[config.mk]
export PLATFORM = ihp-sg13g2
export DESIGN_NAME = maze_autopilot
export DESIGN_NICKNAME = d
export VERILOG_FILES = /design/src/rtl/maze_pkg.sv /design/src/rtl/maze_dir_pick.sv /design/src/rtl/maze_autopilot.sv
export SDC_FILE = /design/constraint.sdc
export NUM_CORES = 1
export LEC_CHECK = 0
export BUFFER_PORTS_ARGS = -buffer_cell sg13g2_buf_2
export CORE_MARGIN = 30
export CORE_UTILIZATION = 50
export CTS_CLUSTER_DIAMETER = 120
export CTS_CLUSTER_SIZE = 7
export DETAILED_ROUTE_END_ITERATION = 8
export MAX_ROUTING_LAYER = Metal4
export PLACE_DENSITY = 0.84
export SYNTH_ARGS = -nofsm -noshare
export SYNTH_HDL_FRONTEND = slang
export SYNTH_SLANG_ARGS = --single-unit
[constraint.sdc]
create_clock -name clk -period 1.4 [get_ports clk]
set_input_delay 0.14 -clock clk [delete_from_list [all_inputs] [get_ports clk]]
set_output_delay 0.14 -clock clk [all_outputs]
set_load 0.005 [all_outputs]
[src/rtl/maze_pkg.sv]
// ============================================================================
// Module      : maze_pkg
// Description : Shared types and helpers for the micro-maze autopilot.
// Revision    : 1.0 - initial release
// ============================================================================
`default_nettype none

package maze_pkg;

    typedef enum logic [1:0] {
        HEAD_N = 2'd0,
        HEAD_E = 2'd1,
        HEAD_S = 2'd2,
        HEAD_W = 2'd3
    } heading_t;

    localparam int BTN_UP    = 0;
    localparam int BTN_DOWN  = 1;
    localparam int BTN_LEFT  = 2;
    localparam int BTN_RIGHT = 3;

    typedef enum logic [2:0] {
        ST_IDLE   = 3'd0,
        ST_SETTLE = 3'd1,
        ST_DECIDE = 3'd2,
        ST_PRESS  = 3'd3,
        ST_DONE   = 3'd4
    } state_t;

    function automatic logic [3:0] heading_to_btn(input heading_t h);
        logic [3:0] b;
        b = 4'b0000;
        case (h)
            HEAD_N:  b[BTN_UP]    = 1'b1;
            HEAD_S:  b[BTN_DOWN]  = 1'b1;
            HEAD_W:  b[BTN_LEFT]  = 1'b1;
            default: b[BTN_RIGHT] = 1'b1;
        endcase
        return b;
    endfunction

endpackage

`default_nettype wire

[src/rtl/maze_dir_pick.sv]
// ============================================================================
// Module      : maze_dir_pick
// Description : Right-hand-rule direction chooser (right, straight, left, back).
// Revision    : 1.0 - initial release
// ============================================================================
`default_nettype none

module maze_dir_pick
    import maze_pkg::*;
(
    input  logic [1:0] i_heading,
    input  logic       i_wall_top,
    input  logic       i_wall_bottom,
    input  logic       i_wall_left,
    input  logic       i_wall_right,
    output logic [1:0] o_heading,
    output logic       o_valid
);

    // Walls indexed by absolute heading: N, E, S, W
    logic [3:0] w_closed;
    logic [1:0] w_cand [4];

    assign w_closed  = {i_wall_left, i_wall_bottom, i_wall_right, i_wall_top};
    assign w_cand[0] = i_heading + 2'd1;
    assign w_cand[1] = i_heading;
    assign w_cand[2] = i_heading + 2'd3;
    assign w_cand[3] = i_heading + 2'd2;

    always_comb begin
        o_heading = i_heading;
        o_valid   = 1'b0;
        for (int k = 0; k < 4; k++) begin
            if (!o_valid && !w_closed[w_cand[k]]) begin
                o_heading = w_cand[k];
                o_valid   = 1'b1;
            end
        end
    end

endmodule

`default_nettype wire

[src/rtl/maze_autopilot.sv]
// ============================================================================
// Module      : maze_autopilot
// Description : Wall-following maze player driving single-cycle button presses.
// Revision    : 1.0 - initial release
// ============================================================================
`default_nettype none

module maze_autopilot
    import maze_pkg::*;
#(
    parameter int SETTLE_CYCLES = 4,
    parameter int GAP_CYCLES    = 0,
    parameter int MOVE_W        = 8
) (
    input  logic              clk,
    input  logic              rst,
    input  logic              i_enable,
    input  logic              i_wall_top,
    input  logic              i_wall_bottom,
    input  logic              i_wall_left,
    input  logic              i_wall_right,
    input  logic              i_win,
    output logic [3:0]        o_btn,
    output logic [MOVE_W-1:0] o_moves,
    output logic              o_busy,
    output logic              o_done
);

    localparam int c_SETTLE_TOTAL = SETTLE_CYCLES + GAP_CYCLES;
    localparam int c_CNT_W        = $clog2(c_SETTLE_TOTAL + 1);
    localparam logic [c_CNT_W-1:0] c_CNT_LAST = c_CNT_W'(c_SETTLE_TOTAL - 1);

    state_t              r_state;
    state_t              w_state_nxt;
    heading_t            r_heading;
    logic [c_CNT_W-1:0]  r_cnt;
    logic [c_CNT_W-1:0]  w_cnt_nxt;
    logic [3:0]          r_btn;
    logic [3:0]          w_btn_nxt;
    logic [MOVE_W-1:0]   r_moves;
    logic                r_busy;
    logic                r_done;
    logic                w_busy_nxt;
    logic                w_done_nxt;
    logic                w_moves_inc;
    logic                w_heading_ld;
    logic [1:0]          w_pick_heading;
    logic                w_pick_valid;

    maze_dir_pick u_dir_pick (
        .i_heading     (r_heading),
        .i_wall_top    (i_wall_top),
        .i_wall_bottom (i_wall_bottom),
        .i_wall_left   (i_wall_left),
        .i_wall_right  (i_wall_right),
        .o_heading     (w_pick_heading),
        .o_valid       (w_pick_valid)
    );

    always_ff @(posedge clk) begin
        if (rst) begin
            r_state <= ST_IDLE;
        end else begin
            r_state <= w_state_nxt;
        end
    end

    // Win outranks pause, so a goal reached just before a pause still latches done
    always_comb begin
        w_state_nxt = r_state;
        case (r_state)
            ST_IDLE: begin
                if (i_enable && !r_done) begin
                    w_state_nxt = ST_SETTLE;
                end
            end
            ST_SETTLE: begin
                if (r_cnt == c_CNT_LAST) begin
                    w_state_nxt = ST_DECIDE;
                end
            end
            ST_DECIDE: begin
                if (i_win) begin
                    w_state_nxt = ST_DONE;
                end else if (!i_enable) begin
                    w_state_nxt = ST_IDLE;
                end else if (w_pick_valid) begin
                    w_state_nxt = ST_PRESS;
                end else begin
                    w_state_nxt = ST_SETTLE;
                end
            end
            ST_PRESS: begin
                w_state_nxt = i_enable ? ST_SETTLE : ST_IDLE;
            end
            ST_DONE: begin
                w_state_nxt = ST_DONE;
            end
            default: begin
                w_state_nxt = ST_IDLE;
            end
        endcase
    end

    // Outputs are computed from the next state so the registers line up with it
    always_comb begin
        w_btn_nxt    = 4'b0000;
        w_moves_inc  = 1'b0;
        w_heading_ld = 1'b0;
        w_cnt_nxt    = '0;
        w_done_nxt   = r_done || (w_state_nxt == ST_DONE);
        w_busy_nxt   = (w_state_nxt != ST_IDLE) && (w_state_nxt != ST_DONE);
        if ((r_state == ST_SETTLE) && (w_state_nxt == ST_SETTLE)) begin
            w_cnt_nxt = r_cnt + c_CNT_W'(1);
        end
        if (w_state_nxt == ST_PRESS) begin
            w_btn_nxt    = heading_to_btn(heading_t'(w_pick_heading));
            w_moves_inc  = 1'b1;
            w_heading_ld = 1'b1;
        end
    end

    always_ff @(posedge clk) begin
        if (rst) begin
            r_heading <= HEAD_E;
            r_cnt     <= '0;
            r_btn     <= 4'b0000;
            r_moves   <= '0;
            r_busy    <= 1'b0;
            r_done    <= 1'b0;
        end else begin
            r_cnt  <= w_cnt_nxt;
            r_btn  <= w_btn_nxt;
            r_busy <= w_busy_nxt;
            r_done <= w_done_nxt;
            if (w_heading_ld) begin
                r_heading <= heading_t'(w_pick_heading);
            end
            if (w_moves_inc && (r_moves != {MOVE_W{1'b1}})) begin
                r_moves <= r_moves + MOVE_W'(1);
            end
        end
    end

    assign o_btn   = r_btn;
    assign o_moves = r_moves;
    assign o_busy  = r_busy;
    assign o_done  = r_done;

endmodule

`default_nettype wire

==> results of run 1 <==
==> flip-flops by register name, indices dropped and copies added (netlist names) <==
register   flops
o_moves        8
o_btn          4
r_cnt          3
r_state        3
r_heading      2
o_busy         1
o_done         1
==> worst max-delay path by stage <==
stage | to | from | slack (ns) | depth (start not counted)
2_1_floorplan | o_moves[4] | r_state[0] | 0.46 | 5
3_3_place_gp | o_moves[4] | i_enable | 0.37 | 5
3_5_place_dp | o_moves[6] | i_wall_right | 0.33 | 6
4_1_cts | o_moves[6] | r_state[2] | 0.35 | 5
5_1_grt | o_moves[6] | r_state[2] | 0.25 | 5
6_report | o_moves[6] | r_state[2] | 0.35 | 5
==> through the flow <==
| step | power [mW] | utilization, % | area [um^2] | hold WS (ns) |
|---|---|---|---|---|
| CTS | 1.12 | 63.4 | 2450 | 0.0845 |
| detailed placement | 0.920 | 61.9 | 2390 | 0.270 |
| floorplan | 0.902 | - | 2220 | 0.252 |
| finish | 1.11 | 63.4 | 2450 | 0.0941 |
| global placement | 0.918 | 61.9 | 2390 | 0.265 |
| global route | 1.15 | 63.4 | 2450 | 0.0752 |
==> layer usage <==
layer	GRT usage (%)	share of wire (%)	vias to the layer above
Metal5	-	0	-
Metal4	0	1.0	0
Metal3	5.48	42	15
Metal2	8.75	57	444
Metal1	-	-	530
==> cells in the final DEF, fill, tap and decap left out <==
| cell | count |
|---|---|
| buf_1 | 3 |
| and4_1 | 2 |
| xnor2_1 | 1 |
| nor2_1 | 6 |
| mux2_1 | 2 |
| tiehi | 22 |
| nor2b_1 | 5 |
| nand2b_1 | 7 |
| nor2_2 | 1 |
| nor4_1 | 2 |
| or2_1 | 1 |
| and2_1 | 3 |
| buf_2 | 26 |
| nand4_1 | 4 |
| nor4_2 | 1 |
| nor2b_2 | 1 |
| and3_1 | 4 |
| nand3_1 | 3 |
| dfrbpq_1 | 22 |
| nor3_1 | 14 |
| o21ai_1 | 5 |
| nand2_1 | 9 |
| a21oi_1 | 17 |
| inv_1 | 5 |
| nand3b_1 | 3 |
| a21o_1 | 3 |
==> area by class of cell <==
type	count	area, um^2	share of cell area, %
Inverter	3	16.3	0.667
Multi-Input combinational cell	94	925	37.8
Tie cell	22	160	6.52
Clock buffer	5	45.4	1.85
Clock inverter	2	10.9	0.445
Sequential cell	22	1080	44.0
Timing Repair Buffer	24	212	8.67
==> cell usage after synthesis <==
cell,n
nor2b_1,5
tiehi,1
nand3b_1,3
a21o_1,3
buf_2,1
nor2_2,1
a21oi_1,17
nand4_1,4
nand2_1,9
nor2b_2,1
and2_1,3
and4_1,2
nor2_1,6
mux2_1,2
inv_1,3
buf_4,1
or2_1,1
nand3_1,3
nor4_2,1
buf_1,2
xnor2_1,1
and3_1,4
o21ai_1,5
nor3_1,14
nor4_1,2
nand2b_1,7
dfrbpq_1,22
==> power by group through the flow <==
stage / sequential, mW / combinational (mW) / clock (mW)
global placement: 0.865 / 0.0527 / 0
floorplan: 0.865 / 0.0367 / 0
detailed placement: 0.865 / 0.0547 / 0
finish: 0.850 / 0.0561 / 0.204
global route: 0.847 / 0.0632 / 0.237
CTS: 0.849 / 0.0549 / 0.215
==> logic make-up (layout without fill, tap and decap cells) <==
group                     after synthesis  count (layout)  share of synthesized area, %
AOI/OAI and AO/OA                      25              25                          11.5
xor gates and xnor gates                1               1                         0.703
buffers and inverters                   7              34                          2.64
DFF                                    22              22                          52.2
muxes                                   2               2                          1.76
other                                   1              22                         0.351
and+or+nand+nor                        66              66                          30.8
==> impl_metrics.csv, run 1 <==
group,metric,value,unit
critical_path,critPathKind,"flop to flop",
min_path,hold_depth,2,
global_route,grt_pass1_vias,975,
pwr,power.leakage,96.6,nW
timing,max_freq,0.950,GHz
critical_path,worst_setup_path_start_kind,"flop",
pwr,p_sw,0.165,mW
critical_path,critical-path-top-delay-family,"simple AND/OR/NAND/NOR gates",
critical_path,end_kind,"flop",
die,core_area,3860,um^2
drt,firstDrtPassIters,4,
die,rows,16,
die,taps,0,
critical_path,crit_chain,"nor2b_2 > nand4_1 > buf_1 > nor4_1 > nor4_1",
critical_path,critPathRequiredTime,1.48,ns
clock_network,root_buffer,"buf_2",
synth,synth_cell_type_count,27,
timing,fin_crit_sh,75.2,%
timing,finalSetupViolCount,0,
clock_network,cts_sinks,22,
timing,max_slew_margin,91.7,%
drt,drtIter0Drc,134,
place,place_ws,0.328,ns
critical_path,ff2ff_path_depth,5,
timing,max_slew.worst_pin.slew,0.209,ns
critical_path,timing.critical_path.arrival,1.13,ns
timing,finalWorstSetupSlack,0.347,ns
run_status,status,"completed",
layout,fin_nets,180,
synth,syn_avg_cell_area,16.7,um^2
timing,setup-tns-final,0,ns
synth,synth-seq-area-share,52.2,%
timing,drv_fanout,0,
critical_path,critical-path-slowest-cell,"dfrbpq_1",
place,numPortBuffers,21,
die,dieHeight,124,um
die,initial_utilization,53.5,%
clock_network,clkLatencyLatePin,0.20,ns
synth,synthCells,124,
drt,via_per_inst,5.75,
layout,drive_gt1_share,16.9,%
global_route,antenna_found_initial,0,
die,dieArea,15400,um^2
clock_network,clk_path_buf_depth,2,
clock_network,clk_pin_slew,0.07,ns
clock_network,cts_setup_buffers,0,
timing,period_needed,1.05,ns
pwr,switching_share,14.9,%
critical_path,reg2reg_from,"r_state[2]",
pwr,p_seq_share,76.5,%
layout,antenna_cells,0,
critical_path,crit_buf_inv,1,
pwr,ir_drop,2.72,mV
global_route,grt_max_degree,9,
die,die_w,124,um
synth,yosysTopAreaCellShare,52.2,%
clock_network,cts_hold_buf,0,
pwr,powerDensity,454,nW/um^2
drt,metal3_length,1.55,mm
timing,clock-skew-final,0.0118,ns
layout,fillers,208,
global_route,grt_first_pass_wirelength,6.00,mm
drt,wl,3.71,mm
drt,metal4WireLength,37,um
place,dp.cells,165,
drt,drcViolationCount,0,
pwr,p_clk_share,18.4,%
place,gp_congestion,0.641,
clock_network,cts_tree,"done",
min_path,hold_end,"r_state[1]",
clock_network,cts_made_buffers,5,
layout,syn_to_final_growth,18.5,%
drt,ant_nets,0,
clock_network,cts.repair.resized,0,
layout,stdcell_count,172,
pwr,comb_power_share,5.1,%
synth,yosys_warnings,1,
drt,metal2_length,2.12,mm
timing,finalMaxSlewViolations,0,
global_route,overflow,0,
run,cap_viol_max_count,0,
synth,synth_top_area_cell,"dfrbpq_1",
critical_path,r2r_end,"o_moves[6]",
synth,netlist_area,2060,um^2
synth,synth_area_leaders,"dfrbpq_1 (52%), a21oi_1 (7.5%), nor3_1 (6.2%)",
pwr,power.internal,0.945,mW
critical_path,path_common_cell,"nor4_1",
timing,hold_violations,0,
drt,avgRoutedWirePerCell,21.6,um
min_path,hp-class,"input port to flop",
synth,yosys_register_bits,22,
global_route,grt.total_usage,4.81,%
clock_network,htreeDepth,2,
die,io_pins,22,
place,place_hpwl,3.07,mm
critical_path,r2r_slack,0.35,ns
timing,rsz0062_at_grt,"false",
critical_path,cp_slowest_stage_delay,0.22,ns
critical_path,critPathMaxFanout,5,
min_path,hp-start,"rst",
drt,vias,989,
No activity file was read; power rests on OpenSTA's default activity.
==> run 2: changes to the inputs <==
Settings changed: CORE_UTILIZATION 50 to 49, PLACE_DENSITY 0.84 to 0.86.
Clock period 1.4 ns to 0.9 ns, I/O delays scaled along.
==> run 2 against run 1 <==
Net effect:
- largest cell class unchanged
- clock power increased by 63%
- first-iteration DRC count down 22%
- critical path depth is 1 higher
- fmax increased by 4.9%
- the flow now finishes with violations (negative setup slack)
- global-route usage is 1.0 points higher
==> impl_metrics.csv, run 2 (synthesis results as in run 1) <==
group,metric,value,unit
run_status,status,"finished with violations",
run_status,violations,"negative setup slack",
clock_network,clk_path_buf_depth,2,
timing,finalSetupViolCount,14,
timing,setup-tns-final,-0.654,ns
drt,firstDrtPassIters,4,
layout,antenna_cells,0,
place,gp_congestion,0.607,
critical_path,cp_slowest_stage_delay,0.20,ns
drt,vias,1235,
place,place_ws,-0.114,ns
drt,via_per_inst,5.88,
die,initial_utilization,50.0,%
timing,drv_fanout,0,
timing,max_slew.worst_pin.slew,0.166,ns
global_route,overflow,0,
die,core_area,4130,um^2
pwr,power.leakage,94.9,nW
critical_path,timing.critical_path.arrival,1.11,ns
critical_path,critPathMaxFanout,3,
die,rows,17,
clock_network,cts_sinks,22,
timing,finalMaxSlewViolations,0,
layout,final_common_cell,"buf_1",
clock_network,clkLatencyLatePin,0.21,ns
critical_path,crit_chain,"nor2b_2 > nand4_1 > buf_2 > buf_1 > nor3_1 > mux2_1",
clock_network,htreeDepth,2,
layout,multi_input_area,1020,um^2
critical_path,worst_setup_path_start_kind,"flop",
die,dieHeight,125,um
drt,metal4WireLength,532,um
critical_path,critPathRequiredTime,1.00,ns
critical_path,end_kind,"flop",
timing,finalWorstSetupSlack,-0.104,ns
layout,fillers,204,
critical_path,critical-path-slowest-cell,"dfrbpq_2",
min_path,hp-class,"input port to flop",
timing,hold_violations,0,
global_route,grt_pass1_vias,1145,
clock_network,clk_pin_slew,0.07,ns
die,die_w,125,um
global_route,grt_first_pass_wirelength,7.24,mm
run,cap_viol_max_count,0,
drt,metal3_length,1.70,mm
drt,metal2_length,2.69,mm
drt,highest_layer,"Metal4",
global_route,grt_max_degree,9,
timing,max_freq,0.996,GHz
die,io_pins,22,
layout,register_area,1090,um^2
timing,hold_ws,0.0483,ns
timing,period_needed,1.00,ns
clock_network,cts_made_buffers,5,
layout,final_cell_mix,"buf_1 (37), buf_2 (29), tiehi (22)",
critical_path,critPathKind,"flop to flop",
layout,syn_to_final_growth,37.8,%
timing,max_slew_margin,93.4,%
die,dieArea,15600,um^2
drt,ant_nets,0,
drt,wl,4.92,mm
layout,largest_reg_flops,8,
clock_network,cts_hold_buf,0,
timing,clock-skew-final,0.0111,ns
place,place_hpwl,3.55,mm
clock_network,cts_tree,"done",
pwr,power,1.77,mW
layout,drive_gt1_share,26.7,%
global_route,antenna_found_initial,0,
layout,fin_nets,218,
die,taps,0,
pwr,powerDensity,623,nW/um^2
pwr,ir_drop,4.39,mV
timing,fin_crit_sh,112,%
place,numPortBuffers,21,
drt,drcViolationCount,0,
timing,rsz0062_at_grt,"true",
clock_network,root_buffer,"buf_2",
drt,avgRoutedWirePerCell,23.4,um
drt,drtIter0Drc,104,
global_route,grt.total_usage,5.82,%
-- run 2: cell count changes in the layout (fill, tap and decap cells not counted), sizes merged --
cell and delta:
buf +38
-- run 2: worst paths after layout --
kind | from | end | slack (ns) | cells after the start
worst max-delay path | r_state[2] | o_moves[5] | -0.10 | 6
worst min-delay path | rst | r_state[1] | 0.05 | 2
worst max register to register | r_state[2] | o_moves[5] | -0.10 | 6
worst min register to register | r_cnt[0] | r_cnt[0] | 0.30 | 1
-- run 2: critical path: cells and delay by family, from the launching register on --
kind | cells | cell delay (ns)
mux | 1 | 0.18
simple gates | 3 | 0.33
buf+inv | 2 | 0.19
flops | 1 | 0.20
-- run 2: final cells by class --
class | count | area share (%)
sequential | 22 | 38.3
multi-input combinational | 94 | 36.0
timing repair buffer | 62 | 17.6
tie | 22 | 5.61
clock buffer | 5 | 1.59
inverter | 3 | 0.574
clock inverter | 2 | 0.383
-- run 2: repair_timing --
action | CTS | global route
setup buffers | 7 | 7
pin swaps | 8 | 13
endpoints found under the setup margin | 14 | 16
resized for setup | 15 | 11
-- run 2: routing by layer --
metal   up-vias  GRT usage, %
Metal1      610             -
Metal2      543          12.3
Metal3       82          5.08
Metal4        0         0.353
Metal5        -             -
-- run 2: report_power, final --
group          total, mW  switching (mW)  internal [mW]
registers           1.32         0.00373           1.32
logic              0.117          0.0682         0.0484
clock network      0.333           0.215          0.118
total               1.77           0.287           1.48
-- run 2: metrics by stage --
stage                     utilization (%)  cells  instance area [um^2]
after floorplan                         -    145                  2220
after global placement               62.1    189                  2570
after detailed placement             62.1    189                  2570
after CTS                            66.4    203                  2740
after global routing                 68.8    210                  2840
final                                68.8    210                  2840
==> run 3: changes to the inputs <==
--- a/config.mk
+++ b/config.mk
@@ -12,6 +12,6 @@
 export CTS_CLUSTER_SIZE = 7
 export DETAILED_ROUTE_END_ITERATION = 8
-export MAX_ROUTING_LAYER = Metal4
 export PLACE_DENSITY = 0.86
+export SKIP_LAST_GASP = 1
 export SYNTH_ARGS = -nofsm -noshare
 export SYNTH_HDL_FRONTEND = slang
==> constraint.sdc (replaced) <==
create_clock -name clk -period 0.9 [get_ports clk]
set_input_delay 0.045 -clock clk [delete_from_list [all_inputs] [get_ports clk]]
set_output_delay 0.045 -clock clk [all_outputs]
set_load 0.005 [all_outputs]
==> run 3 against run 2 <==
Net effect:
- highest routed layer unchanged
- sequential cell count stayed put
- the flow still finishes with violations (negative setup slack)
- worst hold slack worse by 0.022 ns
- worst setup slack better by 0.060 ns
- first-iteration DRC count decreased by 52%
- final area fell by 2.8%
==> impl_metrics.csv, run 3 (synthesis results as in run 1) <==
group,metric,value,unit
global_route,grt_pass1_vias,1095,
drt,avgRoutedWirePerCell,21.5,um
critical_path,worst_setup_path_start_kind,"flop",
layout,drive_gt1_share,25.7,%
die,dieHeight,125,um
global_route,overflow,0,
timing,hold_ws,0.0265,ns
critical_path,r2r_slack,-0.04,ns
timing,rsz0062_at_grt,"true",
global_route,grt_busiest_layer,"Metal2",
die,io_pins,22,
pwr,power.leakage,97.9,nW
clock_network,root_buffer,"buf_2",
global_route,grt_max_degree,9,
critical_path,critPathMaxFanout,3,
die,initial_utilization,50.0,%
critical_path,timing.critical_path.arrival,1.04,ns
run_status,violations,"negative setup slack",
clock_network,clk_pin_slew,0.07,ns
clock_network,clk_path_buf_depth,2,
timing,finalMaxSlewViolations,0,
die,core_area,4130,um^2
timing,finalSetupViolCount,5,
global_route,grt_use_metal3,4.85,%
min_path,hp-class,"input port to flop",
die,dieArea,15600,um^2
timing,period_needed,0.944,ns
die,rows,17,
critical_path,crit_start,"r_state[0]",
layout,final_cell_mix,"buf_2 (31), buf_1 (27), tiehi (22)",
critical_path,r2r_end,"o_moves[4]",
critical_path,critPathKind,"flop to flop",
clock_network,htreeDepth,2,
run,cap_viol_max_count,0,
timing,setup-tns-final,-0.129,ns
global_route,grtUsagemetal4,0,%
critical_path,ff2ff_path_depth,5,
clock_network,cts_sinks,22,
global_route,grt_first_pass_wirelength,6.78,mm
drt,via_per_inst,5.46,
layout,register_area,1090,um^2
timing,max_slew_margin,93.5,%
drt,drcViolationCount,0,
timing,drv_fanout,0,
drt,wl,4.35,mm
layout,syn_to_final_growth,33.9,%
timing,clock-skew-final,0.0132,ns
clock_network,cts_tree,"done",
run_status,status,"finished with violations",
place,place_hpwl,3.54,mm
layout,final_common_cell,"buf_2",
pwr,ir_drop,7.12,mV
global_route,grt_use_metal2,11.3,%
timing,finalWorstSetupSlack,-0.0442,ns
timing,max_freq,1.06,GHz
place,numPortBuffers,21,
layout,multi_input_area,989,um^2
pwr,powerDensity,640,nW/um^2
place,gp_congestion,0.504,
clock_network,clkLatencyLatePin,0.20,ns
timing,fin_crit_sh,105,%
layout,antenna_cells,0,
critical_path,end_kind,"flop",
layout,fillers,211,
die,taps,0,
die,die_w,125,um
timing,hold_violations,0,
layout,largest_reg_flops,8,
place,place_ws,-0.0827,ns
critical_path,critPathRequiredTime,1.00,ns
timing,max_slew.worst_pin.slew,0.163,ns
drt,ant_nets,0,
drt,firstDrtPassIters,4,
clock_network,cts_made_buffers,5,
drt,drtIter0Drc,50,
critical_path,critPathCapture,"o_moves[4]",
layout,fin_nets,209,
global_route,grt.total_usage,3.84,%
drt,vias,1102,
critical_path,reg2reg_from,"r_state[0]",
global_route,antenna_found_initial,0,
-- run 3: changes by cell type in the layout (fill, tap and decap cells not counted) --
cell	previous run	this run
nor3_2	6	4
buf_1	37	27
nor2_1	4	5
buf_8	0	1
buf_4	1	0
nor2_2	3	2
a21oi_1	14	17
buf_2	29	31
nor3_1	8	10
a21oi_2	3	0
-- run 3: cell type report --
type / count / share of cell area, %
sequential: 22 / 39.4
multi-input combinational: 94 / 35.8
timing repair buffer: 53 / 16.2
tie: 22 / 5.77
clock buffer: 6 / 1.90
inverter: 3 / 0.591
clock inverter: 2 / 0.394
-- run 3: worst min path at each step --
stage               depth (start not counted)     start         end
finish                                      2       rst  o_moves[3]
global route                                2       rst  o_moves[3]
CTS                                         2       rst  o_moves[3]
detailed placement                          2       rst  o_moves[3]
global placement                            2       rst  o_moves[3]
floorplan                                   0  o_btn[0]    o_btn[0]
-- run 3: metrics by stage --
| stage | util (%) | cells | instance area (um^2) | total power, mW |
|---|---|---|---|---|
| 2_1_floorplan | - | 145 | 2220 | 1.40 |
| 3_3_place_gp | 62.2 | 187 | 2570 | 1.44 |
| 3_5_place_dp | 62.2 | 187 | 2570 | 1.45 |
| 4_1_cts | 65.4 | 199 | 2700 | 1.77 |
| 5_1_grt | 66.9 | 202 | 2770 | 1.83 |
| 6_report | 66.9 | 202 | 2770 | 1.77 |
-- run 3: worst max-delay path, stage by stage (launching register included) --
cell and delay (ns):
dfrbpq_2 0.20, nor2_2 0.07, nand4_1 0.10, buf_2 0.11
nor4_2 0.17, mux2_1 0.19
-- run 3: routing by layer --
layer	vias up	routed length, um
Metal1	590	-
Metal2	479	2730
Metal3	33	1520
Metal4	0	101
Metal5	-	0
-- run 3: repair_timing --
item	CTS	global route
setup buffers	4	3
resized for setup	7	11
setup endpoints to repair	14	18
pin swaps	5	2
hold buffers	0	0
-- run 3: report_power, final --
part / total (mW) / internal (mW) / switching [mW]
sequential: 1.32 / 1.32 / 0.00434
clock: 0.336 / 0.130 / 0.206
combinational: 0.111 / 0.0475 / 0.0638
total: 1.77 / 1.50 / 0.274
